## config.mk

```make
export PLATFORM = ihp-sg13g2
export DESIGN_NAME = mac_accum_signed
export DESIGN_NICKNAME = d
export VERILOG_FILES = /design/src/rtl/mac_accum_signed.sv
export SDC_FILE = /design/constraint.sdc
export NUM_CORES = 1
export LEC_CHECK = 0
export BUFFER_PORTS_ARGS = -buffer_cell sg13g2_buf_4
export CAP_MARGIN = 10
export CORE_AREA = 18 18 146 149
export DETAILED_ROUTE_END_ITERATION = 12
export DIE_AREA = 0 0 164 167
export SLEW_MARGIN = 20
export SYNTH_ARGS = -nofsm -noshare
export SYNTH_HDL_FRONTEND = slang
export SYNTH_SLANG_ARGS = --single-unit
```

## constraint.sdc

```tcl
create_clock -name clk -period 1.9 [get_ports clk]
set_input_delay 0.095 -clock clk [delete_from_list [all_inputs] [get_ports clk]]
set_output_delay 0.095 -clock clk [all_outputs]
set_load 0.01 [all_outputs]
```

## src/rtl/mac_accum_signed.sv

```systemverilog
// rtl/mac_accum_signed.sv - sign-extending product accumulator, LEN products per frame, valid/ready result
// Optional feature macro: MAC_SATURATE_EN (clamp on overflow instead of wrapping).
module mac_accum_signed #(
    parameter int N     = 4,
    parameter int M     = 5,
    parameter int ACC_W = 16,
    parameter int LEN   = 8
) (
    input  logic             clk,
    input  logic             rst_n,
    input  logic [N+M-1:0]   prod_i,
    input  logic             prod_valid,
    output logic             prod_ready,
    input  logic             clear,
    output logic [ACC_W-1:0] acc_out,
    output logic             acc_valid,
    input  logic             acc_ready,
    output logic             ovf
);
    localparam int P   = N + M;
    localparam int EXT = ACC_W + 1 - P;
    localparam int CW  = $clog2(LEN + 1);

    localparam logic [0:0] S_ACCUM = 1'b0;
    localparam logic [0:0] S_HOLD  = 1'b1;

    generate
        if (ACC_W < P) begin : g_bad_acc_w
            $error("mac_accum_signed: ACC_W must be >= N+M");
        end
        if (LEN < 1) begin : g_bad_len
            $error("mac_accum_signed: LEN must be >= 1");
        end
    endgenerate

    logic [0:0]       r_state;
    logic [ACC_W-1:0] r_acc;
    logic [CW-1:0]    r_cnt;
    logic [ACC_W-1:0] r_acc_out;
    logic             r_acc_valid;
    logic             r_ovf;

    logic [ACC_W:0]   w_sext;
    logic [ACC_W:0]   w_sum;
    logic             w_ovf;
    logic [ACC_W-1:0] w_acc_nxt;

    // One extra bit of headroom: signed overflow shows up as the top two bits disagreeing.
    assign w_sext = {{EXT{prod_i[P-1]}}, prod_i};
    assign w_sum  = {r_acc[ACC_W-1], r_acc} + w_sext;
    assign w_ovf  = w_sum[ACC_W] ^ w_sum[ACC_W-1];

`ifdef MAC_SATURATE_EN
    assign w_acc_nxt = !w_ovf       ? w_sum[ACC_W-1:0] :
                       w_sum[ACC_W] ? {1'b1, {(ACC_W-1){1'b0}}} :
                                      {1'b0, {(ACC_W-1){1'b1}}};
`else
    assign w_acc_nxt = w_sum[ACC_W-1:0];
`endif

    always_ff @(posedge clk or negedge rst_n) begin
        if (!rst_n) begin
            r_state     <= S_ACCUM;
            r_acc       <= '0;
            r_cnt       <= '0;
            r_acc_out   <= '0;
            r_acc_valid <= 1'b0;
            r_ovf       <= 1'b0;
        end else if (clear) begin
            r_state     <= S_ACCUM;
            r_acc       <= '0;
            r_cnt       <= '0;
            r_acc_valid <= 1'b0;
            r_ovf       <= 1'b0;
        end else if (r_state == S_ACCUM) begin
            if (prod_valid) begin
                r_acc <= w_acc_nxt;
                r_ovf <= r_ovf | w_ovf;
                if (r_cnt == CW'(LEN - 1)) begin
                    r_acc_out   <= w_acc_nxt;
                    r_acc_valid <= 1'b1;
                    r_cnt       <= CW'(LEN);
                    r_state     <= S_HOLD;
                end else begin
                    r_cnt <= r_cnt + CW'(1);
                end
            end
        end else if (acc_ready) begin
            r_acc_valid <= 1'b0;
            r_acc       <= '0;
            r_cnt       <= '0;
            r_ovf       <= 1'b0;
            r_state     <= S_ACCUM;
        end
    end

    // Gated by rst_n so the handshake drops the instant reset asserts.
    assign prod_ready = rst_n & (r_state == S_ACCUM);
    assign acc_out    = r_acc_out;
    assign acc_valid  = r_acc_valid;
    assign ovf        = r_ovf;

endmodule

```

## ihp-sg13g2_excerpts/config.mk

```make
# Excerpt of ihp-sg13g2/config.mk
# A value set with ?= is a default, which the design's own settings replace.
export DONT_USE_CELLS += \
sg13g2_lgcp_1 \
sg13g2_sighold \
sg13g2_slgcp_1 \
sg13g2_dfrbp_2
export IO_PLACER_V ?= Metal2
export IO_PLACER_H ?= Metal3
export CORE_MARGIN ?= 17.5
export PLACE_DENSITY ?= 0.65
export MIN_ROUTING_LAYER    ?= Metal2
export MAX_ROUTING_LAYER    ?= Metal5
```

## ihp-sg13g2_excerpts/tech.lef

```lef
# Excerpt of ihp-sg13g2/lef/sg13g2_tech.lef
LAYER Metal1
  TYPE ROUTING ;
  DIRECTION HORIZONTAL ;
  PITCH 0.42 ;
  WIDTH 0.16 ;
END Metal1
LAYER Metal2
  TYPE ROUTING ;
  DIRECTION VERTICAL ;
  PITCH 0.48 ;
  WIDTH 0.20 ;
END Metal2
LAYER Metal3
  TYPE ROUTING ;
  DIRECTION HORIZONTAL ;
  PITCH 0.42 ;
  WIDTH 0.20 ;
END Metal3
LAYER Metal4
  TYPE ROUTING ;
  DIRECTION VERTICAL ;
  PITCH 0.48 ;
  WIDTH 0.20 ;
END Metal4
LAYER Metal5
  TYPE ROUTING ;
  DIRECTION HORIZONTAL ;
  PITCH 0.42 ;
  WIDTH 0.20 ;
END Metal5
# Excerpt of ihp-sg13g2/lef/sg13g2_stdcell.lef
SITE CoreSite
  CLASS CORE ;
  SIZE 0.48 BY 3.78 ;
END CoreSite
```

## ihp-sg13g2_excerpts/setRC.tcl

```tcl
# Excerpt of ihp-sg13g2/setRC.tcl
# Resistance in kohm and capacitance in pF, per um of wire. Final timing uses extracted values instead.
set_layer_rc -layer Metal2 -resistance 2.53519E-03 -capacitance 1.69121E-04
set_layer_rc -layer Metal3 -resistance 1.54329E-03 -capacitance 1.82832E-04
set_layer_rc -layer Metal4 -resistance 6.31424E-04 -capacitance 1.66454E-04
set_layer_rc -layer Metal5 -resistance 6.84051E-04 -capacitance 8.57431E-05
set_wire_rc -signal -resistance 2.07259E-03 -capacitance 1.73072E-04
set_wire_rc -clock -resistance 2.48603E-03 -capacitance 1.44812E-04
```

## ihp-sg13g2_excerpts/cells.lib

```liberty
/* Parts of the Liberty data used for synthesis and timing (excerpt, values as in the source).
   Cells: for some kinds of gate, the type with the most total area after synthesis of run 1. Some
   cells of the worst setup path after layout of run 1 are included. Some of that path's arcs have
   their delay table, in full. Where several tables fit an arc's edges, the slowest sets its delay;
   tables that set no delay on this path are left out. Other cells, attributes and tables are
   omitted. */
/* ihp-sg13g2/lib/sg13g2_stdcell_typ_1p20V_25C.lib */
library (sg13g2_stdcell_typ_1p20V_25C) {
  delay_model : table_lookup;
  capacitive_load_unit (1,pf);
  leakage_power_unit : "1pW";
  time_unit : "1ns";
  voltage_unit : "1V";
  nom_temperature : 25;
  nom_voltage : 1.2;
  operating_conditions (sg13g2_stdcell_typ_1p20V_25C) {
    process : 1;
    temperature : 25;
    voltage : 1.2;
  }
  lu_table_template (TIMING_DELAY_7x7ds1) {
    variable_1 : input_net_transition;
    variable_2 : total_output_net_capacitance;
  }
  cell (sg13g2_a22oi_1) {
    area : 10.8486;
    pin (Y) {
      direction : "output";
      function : "!((A1*A2)+(B1*B2))";
      timing () {
        related_pin : "B2";
        timing_sense : negative_unate;
        timing_type : combinational;
        when : "(A1 * !A2)";
        cell_fall (TIMING_DELAY_7x7ds1) {
          index_1 ("0.0186, 0.0966, 0.174, 0.3294, 0.6408, 1.263, 2.5074");
          index_2 ("0.001, 0.0234, 0.039, 0.0648, 0.108, 0.18, 0.3");
          values ( \
            "0.0346027, 0.128508, 0.192537, 0.297978, 0.474808, 0.768829, 1.25867", \
            "0.0598503, 0.170419, 0.23514, 0.340913, 0.517417, 0.811947, 1.30177", \
            "0.0741788, 0.206527, 0.275347, 0.382694, 0.559502, 0.853616, 1.34394", \
            "0.0935818, 0.263053, 0.343488, 0.461037, 0.642365, 0.936887, 1.42612", \
            "0.1207, 0.346919, 0.449692, 0.590871, 0.795374, 1.10384, 1.59528", \
            "0.156251, 0.466003, 0.601299, 0.786018, 1.0386, 1.39681, 1.92503", \
            "0.202641, 0.623543, 0.812434, 1.06019, 1.39482, 1.84742, 2.47895" \
          );
        }
      }
    }
    pin (A1) {
      direction : "input";
      capacitance : 0.00310361;
    }
    pin (A2) {
      direction : "input";
      capacitance : 0.00309569;
    }
    pin (B1) {
      direction : "input";
      capacitance : 0.00303787;
    }
    pin (B2) {
      direction : "input";
      capacitance : 0.00301539;
    }
  }
  cell (sg13g2_dfrbpq_1) {
    area : 48.9888;
    cell_leakage_power : 510.516;
    pin (Q) {
      direction : "output";
      function : "IQ";
    }
    pin (CLK) {
      direction : "input";
      capacitance : 0.00276968;
    }
    pin (D) {
      direction : "input";
      capacitance : 0.00141962;
    }
    pin (RESET_B) {
      direction : "input";
      capacitance : 0.00508666;
    }
    ff (IQ,IQN) {
      clear : "RESET_B'";
      clocked_on : "CLK";
      next_state : "D";
    }
  }
  cell (sg13g2_nand2_1) {
    area : 7.2576;
    cell_leakage_power : 81.2456;
    pin (Y) {
      direction : "output";
      function : "!(A*B)";
    }
    pin (A) {
      direction : "input";
      capacitance : 0.00288593;
    }
    pin (B) {
      direction : "input";
      capacitance : 0.00297812;
    }
  }
  cell (sg13g2_nand4_1) {
    area : 10.8864;
    pin (Y) {
      direction : "output";
      function : "!(A*B*C*D)";
      timing () {
        related_pin : "A";
        timing_sense : negative_unate;
        timing_type : combinational;
        cell_fall (TIMING_DELAY_7x7ds1) {
          index_1 ("0.0186, 0.0966, 0.174, 0.3294, 0.6408, 1.263, 2.5074");
          index_2 ("0.001, 0.0234, 0.039, 0.0648, 0.108, 0.18, 0.3");
          values ( \
            "0.0571422, 0.23621, 0.358715, 0.560983, 0.899797, 1.46363, 2.40448", \
            "0.0832838, 0.269501, 0.392465, 0.595222, 0.934148, 1.49842, 2.43911", \
            "0.101703, 0.302745, 0.426483, 0.629321, 0.968394, 1.53301, 2.47339", \
            "0.128065, 0.362824, 0.492718, 0.69756, 1.03638, 1.60097, 2.54196", \
            "0.166688, 0.458366, 0.607765, 0.829731, 1.17673, 1.74079, 2.68016", \
            "0.222943, 0.598115, 0.783269, 1.04512, 1.43144, 2.02012, 2.9652", \
            "0.306275, 0.798252, 1.03454, 1.36326, 1.83016, 2.50546, 3.51282" \
          );
        }
      }
    }
    pin (A) {
      direction : "input";
      capacitance : 0.00287103;
    }
    pin (B) {
      direction : "input";
      capacitance : 0.00301034;
    }
    pin (C) {
      direction : "input";
      capacitance : 0.00302907;
    }
    pin (D) {
      direction : "input";
      capacitance : 0.00299934;
    }
  }
  cell (sg13g2_o21ai_1) {
    area : 9.072;
    cell_leakage_power : 126.64;
    pin (Y) {
      direction : "output";
      function : "!((A1+A2)*B1)";
      timing () {
        related_pin : "A2";
        timing_sense : negative_unate;
        timing_type : combinational;
        cell_rise (TIMING_DELAY_7x7ds1) {
          index_1 ("0.0186, 0.0966, 0.174, 0.3294, 0.6408, 1.263, 2.5074");
          index_2 ("0.001, 0.0234, 0.039, 0.0648, 0.108, 0.18, 0.3");
          values ( \
            "0.0584838, 0.216364, 0.323736, 0.501108, 0.797254, 1.29094, 2.11355", \
            "0.0878974, 0.251992, 0.359716, 0.537206, 0.834034, 1.32767, 2.1505", \
            "0.108542, 0.286795, 0.394957, 0.572486, 0.869307, 1.3633, 2.186", \
            "0.138326, 0.351492, 0.466028, 0.646014, 0.942668, 1.43697, 2.25916", \
            "0.182284, 0.454787, 0.590403, 0.787454, 1.09313, 1.58775, 2.4096", \
            "0.246029, 0.602823, 0.773941, 1.01491, 1.36082, 1.8818, 2.7062", \
            "0.341258, 0.812032, 1.03885, 1.34698, 1.78162, 2.39048, 3.28783" \
          );
        }
      }
    }
    pin (A1) {
      direction : "input";
      capacitance : 0.00337155;
    }
    pin (A2) {
      direction : "input";
      capacitance : 0.0033406;
    }
    pin (B1) {
      direction : "input";
      capacitance : 0.00320963;
    }
  }
  cell (sg13g2_xnor2_1) {
    area : 14.5152;
    cell_leakage_power : 194.767;
    pin (Y) {
      direction : "output";
      function : "!(A^B)";
    }
    pin (A) {
      direction : "input";
      capacitance : 0.00562179;
    }
    pin (B) {
      direction : "input";
      capacitance : 0.00508831;
    }
  }
}
```

## Word level (Yosys, flattened, before mapping)

Index checks and enable logic that the tools add are counted.

- Equality and inequality tests: 2
- Add/sub/neg operators: 2
- Bitwise logic cells: 5
- Mux-type cells: 22
- Reductions and logical operators: 5

Operator list:

| cell | count |
|---|---|
| $mux W16 | 4 |
| $mux W4 | 5 |
| $add A16 B9 Y17 | 1 |
| $mux W1 | 13 |
| $reduce_bool A3 Y1 | 2 |
| $add A4 B1 Y4 const B | 1 |
| $eq A4 B3 Y1 const B | 1 |
| $reduce_and A4 Y1 | 1 |
| $ne A3 B3 Y1 const B | 1 |
| $reduce_and A3 Y1 | 1 |
| $not A1 Y1 | 2 |
| $reduce_and A2 Y1 | 1 |
| $and A1 B1 Y1 | 1 |
| $or A1 B1 Y1 | 1 |
| $xor A1 B1 Y1 | 1 |

- Word-level logic and storage cells: 42
- Output and inout port bits: 19
- Input bits: 14
- Flip-flop bits (word level): 39

## Depth between registers and ports, before layout

Gate-level depths: netlist of run 1.

- Depth in word-level cells: 6
- Depth in mapped cells: 10

## Worst setup path after synthesis of run 1

Ideal clock, no wire load.

- Path kind: reg2reg
- From: register r_acc[1]
- To: register r_acc[12]
- Cell stages (with the launch flop): 10
- Data arrival time: 1341 ps
- Required time: 1781 ps
- Setup slack: 440 ps
- Buffers on the path: 1
- Library setup time: 119 ps
- Cells stage by stage: dfrbpq_1 -> a22oi_1 -> o21ai_1 -> a21o_1 -> buf_2 -> nand4_1 -> a221oi_1 -> a22oi_1 -> a21o_1 -> a21o_1

- Longest elaborated chain between the ends: 4

RTL lines:

| item | line | RTL |
|---|---|---|
| start: declaration | 37 | `logic [ACC_W-1:0] r_acc;` |
| start signal: assignment | 77 | `r_acc <= w_acc_nxt;` |
| $add A16 B9 Y17 | 50 | `assign w_sum = {r_acc[ACC_W-1], r_acc} + w_sext;` |
| $mux W16 | 76 | `if (prod_valid) begin` |
| $mux W16 | 75 | `end else if (r_state == S_ACCUM) begin` |
| $mux W16 | 69 | `end else if (clear) begin` |

Every way passes these cells. The select of a mux whose other input is x is not followed.
A chain may end at the register's enable or synchronous reset.

## Worst setup path in the final report of run 1

- From: register r_acc[0]
- To: register r_acc_out[14] (netlist: acc_out[14])

- Longest elaborated chain between the ends: 1

RTL lines:

| item | line | RTL |
|---|---|---|
| $add A16 B9 Y17 | 50 |  |
| end signal: assignment | 80 | `r_acc_out <= w_acc_nxt;` |
| end: declaration | 39 | `logic [ACC_W-1:0] r_acc_out;` |

Every way passes these cells.

## Cells and area after synthesis of run 1, for the excerpt's cell types

Instances and area:

| cell type | count | total area (um^2) |
|---|---|---|
| dfrbpq_1 | 39 | 1910.6 |
| o21ai_1 | 43 | 390.1 |
| nand2_1 | 38 | 275.8 |
| xnor2_1 | 18 | 261.3 |
| nand4_1 | 9 | 98.0 |
| a22oi_1 | 9 | 97.6 |
| types not in the excerpt (24) | 176 | 1743.6 |
| all cells | 332 | 4777.0 |

## Worst setup path after layout of run 1, arc by arc

With extracted wires. A load is pins plus wire; the timer also models wire resistance, so a delay can differ from the table's value at that load.

- Path kind: reg2reg
- Clock arrival at the launching flip-flop: 0.2223 ns

Arc by arc:

| cell type | arc | transitions | input wire delay (ns) | slew at the input (ns) | load (pF) | arc delay (ns) |
|---|---|---|---|---|---|---|
| dfrbpq_1 | CLK->Q | rise->rise | 0.0000 | 0.0400 | 0.0289 | 0.2471 |
| a21o_1 | A2->X | rise->rise | 0.0003 | 0.1228 | 0.0041 | 0.1361 |
| a221oi_1 | B2->Y | rise->fall | 0.0000 | 0.0334 | 0.0080 | 0.0856 |
| o21ai_1 | A2->Y | fall->rise | 0.0001 | 0.0978 | 0.0310 | 0.3045 |
| nand4_1 | A->Y | rise->fall | 0.0007 | 0.3281 | 0.0148 | 0.2716 |
| a221oi_1 | B1->Y | fall->rise | 0.0002 | 0.2319 | 0.0051 | 0.1926 |
| a22oi_1 | B2->Y | rise->fall | 0.0000 | 0.1382 | 0.0171 | 0.1553 |
| xor2_1 | B->X | fall->fall | 0.0003 | 0.1355 | 0.0039 | 0.1311 |
| o21ai_1 | A2->Y | fall->rise | 0.0000 | 0.0709 | 0.0027 | 0.0903 |

- Data arrival time: 1.8383 ns
- Required time: 1.9956 ns
- Setup slack: 0.1573 ns

==> impl_metrics.py, run 1 <==
metrics = {
    "run_status": {
        "outcome": "complete, no violations",
    },
    "clock_tree": {
        "cts.sinks": 39,
        "cts_tree": "built",
        "ctsLongestPathBuffers": 2,
        "cts_buffers": 9,
        "postCtsSetupBuffers": 0,
        "root_buffer": "buf_4",
        "clk_pin_slew_worst_paths_ns": 0.04,
        "cts_hold_buf": 0,
        "cts_resized": 0,
        "h-tree-depth": 3,
        "clk_latency_ns": 0.22,
    },
    "logic_synthesis": {
        "yosysSeqAreaShare_pct": 40.0,
        "syn_avg_cell_area_um2": 14.4,
        "ys_warn_count": 1,
        "synth_area_leaders": "dfrbpq_1 (40%), o21ai_1 (8.2%), nand2_1 (5.8%)",
        "syn_nets": 346,
        "synth_cell_type_count": 30,
        "synth_area_um2": 4780,
        "synth-seq-cells": 39,
        "synth_top_area_cell": "dfrbpq_1",
        "synth_top_area_share_pct": 40.0,
        "syn_inst": 332,
    },
    "routing": {
        "vias": 2465,
        "wl_um": 9370,
        "firstDrtPassIters": 4,
        "drc": 0,
        "ant_nets": 0,
        "vias_per_cell": 6.44,
        "drtIter0Drc": 114,
        "drt-wirelength-per-cell_um": 24.5,
    },
    "place": {
        "dp_cells": 373,
        "place.gp.congestion": 0.450,
        "io_buffers": 32,
        "hpwl_um": 7600,
    },
    "floorplan": {
        "chipHeight_um": 167,
        "die_area_um2": 27400,
        "num_rows": 34,
        "ios": 33,
        "die_w_um": 164,
        "tap_cells": 0,
        "initial_core_util_pct": 29.1,
        "fp.coreArea_um2": 16400,
    },
    "global_routing": {
        "grt_pass1_wl_um": 15600,
        "grt_max_degree": 9,
        "gr-total-overflow": 0,
        "grt_pass1_vias": 2579,
        "antenna_found_initial": 0,
        "track_usage_pct": 4.90,
    },
    "setup_path": {
        "reg2reg_from": "r_acc[0]",
        "crit_type": "flip-flop to flip-flop",
        "startpoint": "r_acc[0]",
        "cp.arrival_ns": 1.84,
        "required_ns": 2.00,
        "cp-end-kind": "flip-flop",
        "startpoint_type": "flip-flop",
        "crit_fanout": 7,
    },
    "final_layout": {
        "fin_cells": 383,
        "multiInputGateArea_um2": 2680,
        "nets": 398,
        "diodes": 0,
        "register_area_um2": 1910,
        "fillers": 1120,
        "syn_to_final_growth_pct": 13.7,
        "final_layout_size_suffix_gt1_share_pct": 11.2,
    },
    "worst_hold_path": {
        "hold_path.class": "input port to async pin",
    },
    "timing": {
        "setup-tns-final_ns": 0,
        "worst_slew_pin_slew_ns": 0.506,
        "clock.fmax_mhz": 574,
        "fin_skew_ns": 0.00427,
        "rsz0062_at_grt": "no",
        "whs_ns": 0.0704,
        "drv_fanout": 0,
        "finalHoldViolCount": 0,
        "period_needed_ns": 1.74,
        "finalCritPeriodShare_pct": 91.7,
        "setup_viol": 0,
        "slew_viol_final": 0,
        "slew-limit-headroom_pct": 79.8,
    },
    "power_and_ir_drop": {
        "peakVddDrop_mv": 3.59,
        "leakagePower_nw": 703,
        "p_per_area_nw_per_um2": 376,
        "p_total_w": 0.00204,
    },
    "run": {
        "drv_cap": 0,
    },
}
stage by stage:
stage | cell area [um^2] | utilization (%) | worst slack (ns)
3_3_place_gp | 5290 | 32.3 | 0.274
5_1_grt | 5430 | 33.1 | 0.0118
4_1_cts | 5430 | 33.1 | 0.194
6_report | 5430 | 33.1 | 0.157
3_5_place_dp | 5290 | 32.3 | 0.211
2_1_floorplan | 4780 | - | 0.440
power by group:
part | internal [W] | switching, W
Combinational | 0.000180 | 0.000245
Sequential | 0.00120 | 0.0000600
Clock | 0.000175 | 0.000175
logic make-up (layout without fill, tap and decap cells):
group	Yosys count	in the layout	share of synthesized area (%)
buffers and inverters	28	79	3.99
flip-flops	39	39	40.0
multiplexers	4	4	1.52
AO/OA/AOI/OAI	80	80	17.0
XOR/XNOR	26	26	7.90
AND/OR/NAND/NOR	155	155	29.6
critical path: stages, from the launching register on:
cell and delay [ns]:
dfrbpq_1 0.25, a21o_1 0.14, a221oi_1 0.09, o21ai_1 0.30, nand4_1 0.27, a221oi_1 0.19, a22oi_1 0.16, xor2_1 0.13
o21ai_1 0.09
final timing paths:
path	end	slack [ns]	cells past startpoint
worst max register to register	acc_out[14]	0.16	8
worst max-delay path	acc_out[14]	0.16	8
worst min register to register	acc_out[9]	0.29	2
worst min-delay path	acc_valid	0.07	1
max in group asynchronous	r_acc[14]	1.34	3
min in group clk	r_acc[0]	0.07	3
sequential cells by signal, indices dropped and copies added (netlist names):
register   flops
acc_valid      1
r_state        1
acc_out       16
ovf            1
r_acc         16
r_cnt          4
cells in the final DEF (no fill, tap or decap), types with 5 or more instances in the layout:
| cell | Yosys | layout |
|---|---|---|
| buf_4 | 1 | 41 |
| nor2_1 | 24 | 24 |
| xor2_1 | 8 | 8 |
| a21o_1 | 14 | 14 |
| and2_1 | 7 | 7 |
| o21ai_1 | 43 | 43 |
| and3_1 | 7 | 7 |
| or3_1 | 7 | 7 |
| dfrbpq_1 | 39 | 39 |
| buf_1 | 10 | 23 |
| a21oi_1 | 10 | 10 |
| nor2b_1 | 5 | 5 |
| nand4_1 | 9 | 9 |
| inv_1 | 14 | 15 |
| nor3_1 | 18 | 18 |
| xnor2_1 | 18 | 18 |
| a22oi_1 | 9 | 9 |
| nand2_1 | 38 | 38 |
| nand3_1 | 22 | 22 |
area by class of cell:
cell class,count,share of cell area [%]
multi-input cells,265,49.3
inverters,14,1.40
clock buffers,9,2.41
flip-flops and latches,39,35.2
clock inverters,1,0.100
repair buffers,55,11.6
metal layers:
layer	wire (um)	up-vias	part of all wire [%]	track usage, %
Metal2	5070	1111	54	12.2
Metal1	-	1302	-	-
Metal3	3980	52	42	7.60
Metal4	323	0	3.4	0.310
Metal5	0	-	0	0
cells in the mapped netlist (all sizes together):
| library cell | count |
|---|---|
| a21o | 14 |
| a21oi | 11 |
| a221oi | 3 |
| a22oi | 9 |
| and2 | 7 |
| and3 | 7 |
| and4 | 2 |
| buf | 14 |
| dfrbpq | 39 |
| inv | 14 |
| mux2 | 4 |
| nand2 | 38 |
| nand2b | 3 |
| nand3 | 22 |
| nand3b | 4 |
| nand4 | 9 |
| nor2 | 24 |
| nor2b | 5 |
| nor3 | 19 |
| nor4 | 1 |
| o21ai | 43 |
| or2 | 4 |
| or3 | 7 |
| or4 | 3 |
| xnor2 | 18 |
| xor2 | 8 |
Power figures use the tool's default switching activity.
==> run 2, diff against run 1 <==
Settings changed: CORE_AREA 18 18 146 149 to 30 30 158 161, DIE_AREA 0 0 164 167 to 0 0 188 191.
==> run 2 against run 1 <==
Effect of this change: combinational power barely moved; critical endpoint is now r_acc[11]; worst setup slack improved by 0.035 ns; via count rose by 1.5%; final area rose by 0.17%; clock power rose by 4%; worst hold slack improved by 0.0023 ns.
==> impl_metrics.py, run 2 (same netlist as run 1, synthesis figures left out) <==
metrics = {
    "timing": {
        "slew-limit-headroom_pct": 79.0,
        "rsz0062_at_grt": "no",
        "finalCritPeriodShare_pct": 89.9,
        "setup_viol": 0,
        "slew_viol_final": 0,
        "worst_slew_pin_slew_ns": 0.528,
        "drv_fanout": 0,
        "finalHoldViolCount": 0,
        "clock.fmax_mhz": 586,
        "period_needed_ns": 1.71,
        "fin_skew_ns": 0.00504,
        "setup-tns-final_ns": 0,
    },
    "setup_path": {
        "startpoint_type": "flip-flop",
        "crit_fanout": 7,
        "crit_type": "flip-flop to flip-flop",
        "required_ns": 2.02,
        "cp.arrival_ns": 1.83,
        "cp-end-kind": "flip-flop",
    },
    "routing": {
        "dr_wl_metal3_um": 4150,
        "drt-wirelength-per-cell_um": 25.9,
        "vias_per_cell": 6.52,
        "firstDrtPassIters": 4,
        "ant_nets": 0,
        "metal2Wirelength_um": 5520,
        "drtIter0Drc": 159,
        "dr_wl_metal4_um": 267,
        "wl_um": 9940,
        "drc": 0,
        "vias": 2502,
    },
    "clock_tree": {
        "cts_hold_buf": 0,
        "clk_latency_ns": 0.23,
        "clk_pin_slew_worst_paths_ns": 0.04,
        "h-tree-depth": 3,
        "cts_tree": "built",
        "cts_buffers": 9,
        "ctsLongestPathBuffers": 2,
        "root_buffer": "buf_4",
        "cts.sinks": 39,
    },
    "final_layout": {
        "nets": 399,
        "diodes": 0,
        "final_layout_size_suffix_gt1_share_pct": 11.5,
        "final_cell_mix": "o21ai_1 (43), buf_4 (41), dfrbpq_1 (39)",
        "syn_to_final_growth_pct": 13.9,
        "mostFrequentLayoutCell": "o21ai_1",
        "fillers": 1093,
        "post-route-util_pct": 33.1,
    },
    "power_and_ir_drop": {
        "leakagePower_nw": 709,
        "p_per_area_nw_per_um2": 377,
        "peakVddDrop_mv": 13.0,
    },
    "run_status": {
        "outcome": "complete, no violations",
    },
    "place": {
        "hpwl_um": 7960,
        "io_buffers": 32,
        "place.gp.congestion": 0.476,
    },
    "floorplan": {
        "die_area_um2": 35900,
        "initial_core_util_pct": 29.1,
        "num_rows": 34,
        "tap_cells": 0,
        "fp.coreArea_um2": 16400,
        "ios": 33,
        "chipHeight_um": 191,
        "die_w_um": 188,
    },
    "run": {
        "drv_cap": 0,
    },
    "worst_hold_path": {
        "hold_path.class": "input port to flip-flop",
    },
    "global_routing": {
        "grt_pass1_vias": 2524,
        "antenna_found_initial": 0,
        "grt_pass1_wl_um": 15700,
        "grt_max_degree": 9,
        "gr-total-overflow": 0,
        "track_usage_pct": 3.79,
    },
}
==> run 2: cell count changes in the layout (fill, tap and decap cells not counted) <==
cell and delta:
buf_2 +1
==> run 2: power breakdown <==
group | switching (W) | internal [W] | total (W)
Sequential | 0.0000603 | 0.00120 | 0.00126
Combinational | 0.000245 | 0.000180 | 0.000425
Clock | 0.000188 | 0.000175 | 0.000364
Total | 0.000494 | 0.00156 | 0.00205
==> run 2: critical path, cell delays in order (launching register included) <==
cell      delay [ns]
dfrbpq_1        0.23
a21o_1          0.13
a221oi_1        0.17
o21ai_1         0.21
and3_1          0.15
nor4_1          0.25
a22oi_1         0.19
a21o_1          0.15
a21o_1          0.11
==> run 2: metrics by stage <==
stage               setup WS, ns  instance area [um^2]  hold slack, ns  power, W  instances
floorplan                  0.440                  4780           0.192   0.00156        332
global placement           0.288                  5290           0.277   0.00169        373
detailed placement         0.205                  5290           0.278   0.00170        373
CTS                        0.193                  5430          0.0631   0.00206        383
global route              0.0619                  5440          0.0456   0.00215        384
finish                     0.193                  5440          0.0727   0.00205        384
==> run 2: worst paths after layout <==
check	depth (start not counted)	to	start	slack [ns]
hold / removal	3	r_acc[0]	prod_i[0]	0.07
min in group asynchronous	2	r_acc[7]	rst_n	0.26
hold reg to reg	2	acc_out[0]	acc_out[0]	0.28
max in group asynchronous	3	acc_out[0]	rst_n	1.33
setup reg to reg	8	r_acc[11]	r_acc[1]	0.19
setup / recovery	8	r_acc[11]	r_acc[1]	0.19
==> run 2: area by class of cell <==
cell class | instances | area [um^2] | share of cell area, %
clock inverter | 1 | 5.44 | 0.100
sequential | 39 | 1910 | 35.1
clock buffer | 9 | 131 | 2.40
timing repair buffer | 56 | 640 | 11.8
inverter | 14 | 76.2 | 1.40
multi-input combinational | 265 | 2680 | 49.2
==> run 2: per-layer routing <==
metal / part of all wire [%] / vias to the layer above / GRT usage [%]
Metal4: 2.7 / 2 / 0.0248
Metal2: 55 / 1157 / 9.92
Metal3: 42 / 34 / 5.74
Metal5: 0.040 / - / 0
Metal1: - / 1309 / -
==> run 2: what timing repair did <==
action | in CTS | in global routing
resized for setup | 0 | 0
setup buffers | 0 | 1
endpoints found under the setup margin | 0 | 1
==> run 3, diff against run 2 <==
Settings changed: BUFFER_PORTS_ARGS -buffer_cell sg13g2_buf_4 to -buffer_cell sg13g2_buf_2, CORE_AREA 30 30 158 161 to 30 30 173 147, DIE_AREA 0 0 188 191 to 0 0 203 177, SLEW_MARGIN 20 to default.
==> run 3 against run 2 <==
Effect of this change: critical path depth did not move; register-to-register slack barely moved; wire length rose by 3.4%; power rose by 10%; sequential cell count did not move; clock power rose by 60%; core utilization fell by 0.17 points; critical endpoint is now r_acc[12]; cell count fell by 0.52%; largest cell class unchanged; die area barely moved.
==> impl_metrics.py, run 3 (same netlist as run 1, synthesis figures left out) <==
metrics = {
    "run_status": {
        "outcome": "complete, no violations",
    },
    "global_routing": {
        "track_usage_pct": 3.83,
        "grt_max_degree": 9,
        "antenna_found_initial": 0,
        "grt_pass1_vias": 2533,
        "gr-total-overflow": 0,
        "grt_pass1_wl_um": 15700,
    },
    "floorplan": {
        "die_area_um2": 35900,
        "ios": 33,
        "tap_cells": 0,
        "fp.coreArea_um2": 16200,
        "chipHeight_um": 177,
        "num_rows": 30,
        "die_w_um": 203,
        "initial_core_util_pct": 29.6,
    },
    "clock_tree": {
        "cts_resized": 0,
        "cts_hold_buf": 0,
        "root_buffer": "buf_8",
        "postCtsSetupBuffers": 0,
        "cts.sinks": 39,
        "ctsLongestPathBuffers": 2,
        "cts_buffers": 9,
        "clk_latency_ns": 0.18,
        "h-tree-depth": 3,
        "cts_tree": "built",
        "clk_pin_slew_worst_paths_ns": 0.03,
    },
    "place": {
        "place.gp.congestion": 0.485,
        "hpwl_um": 8180,
        "place_ws_ns": 0.230,
        "io_buffers": 32,
        "dp_cells": 372,
    },
    "timing": {
        "drv_fanout": 0,
        "setup_viol": 0,
        "slew_viol_final": 0,
        "worst_slew_pin_slew_ns": 0.464,
        "finalCritPeriodShare_pct": 89.8,
        "fin_ws_ns": 0.194,
        "slew-limit-headroom_pct": 81.5,
        "finalHoldViolCount": 0,
        "period_needed_ns": 1.71,
        "clock.fmax_mhz": 586,
        "rsz0062_at_grt": "no",
        "setup-tns-final_ns": 0,
        "fin_skew_ns": 0.00423,
    },
    "setup_path": {
        "required_ns": 1.96,
        "r2r-end": "r_acc[12]",
        "crit_type": "flip-flop to flip-flop",
        "reg2reg_from": "r_acc[0]",
        "startpoint_type": "flip-flop",
        "r2r_cells": 8,
        "crit_fanout": 7,
        "rrSetupSlack_ns": 0.19,
        "cp-end-kind": "flip-flop",
        "cp.arrival_ns": 1.77,
    },
    "final_layout": {
        "fin_cells": 382,
        "syn_to_final_growth_pct": 11.6,
        "final_cell_mix": "o21ai_1 (43), dfrbpq_1 (39), nand2_1 (38)",
        "nets": 397,
        "diodes": 0,
        "mostFrequentLayoutCell": "o21ai_1",
        "final_layout_size_suffix_gt1_share_pct": 11.3,
    },
    "power_and_ir_drop": {
        "peakVddDrop_mv": 8.90,
        "p_per_area_nw_per_um2": 424,
        "p_total_w": 0.00226,
        "leakagePower_nw": 698,
    },
    "routing": {
        "vias_per_cell": 6.39,
        "drc": 0,
        "drt-wirelength-per-cell_um": 26.9,
        "vias": 2441,
        "drtIter0Drc": 87,
        "wl_um": 10300,
        "ant_nets": 0,
        "firstDrtPassIters": 4,
    },
    "worst_hold_path": {
        "hold_path.class": "input port to async pin",
    },
    "run": {
        "drv_cap": 0,
    },
}
[run 3: changes by cell type in the layout (fill, tap and decap cells not counted)]
cell | previous run | this run
buf_1 | 23 | 22
buf_2 | 1 | 32
buf_4 | 41 | 0
buf_8 | 0 | 9
[run 3: where the power goes]
part | internal (W) | switching, W
Combinational | 0.000167 | 0.000242
Sequential | 0.00121 | 0.0000627
Clock | 0.000349 | 0.000231
[run 3: layout make-up]
class	instances	area [um^2]
fill	1079	10800
clock inverter	1	5.44
sequential	39	1910
inverter	14	76.2
timing repair buffer	54	450
multi-input combinational	265	2680
clock buffer	9	212
[run 3: worst max-delay path by stage]
stage,from,to,slack (ns),cells past startpoint
after floorplan,r_acc[1],r_acc[12],0.44,9
after detailed placement,r_acc[0],r_acc[12],0.23,8
after global routing,r_acc[0],acc_out[14],0.07,8
after global placement,r_acc[0],acc_out[14],0.32,8
after CTS,r_acc[0],r_acc[12],0.22,8
final,r_acc[0],r_acc[12],0.19,8
[run 3: per-stage QoR]
step                utilization, %  instance area, um^2  hold WS [ns]
CTS                           33.0                 5330         0.136
global route                  33.0                 5330         0.132
global placement              31.6                 5110         0.274
finish                        33.0                 5330         0.134
detailed placement            31.6                 5110         0.277
floorplan                        -                 4780         0.192
[run 3: worst max-delay path: stages (launching register included)]
cell,delay [ns]
dfrbpq_1,0.25
a21o_1,0.14
a221oi_1,0.09
o21ai_1,0.29
nand4_1,0.26
a221oi_1,0.18
a22oi_1,0.13
a21o_1,0.14
a21o_1,0.11
[run 3: layer usage]
layer | track usage (%) | up-vias | wire length, um
Metal5 | 0 | - | 0
Metal4 | 0 | 0 | 162
Metal3 | 6.86 | 40 | 5030
Metal2 | 8.66 | 1095 | 5090
Metal1 | - | 1306 | -
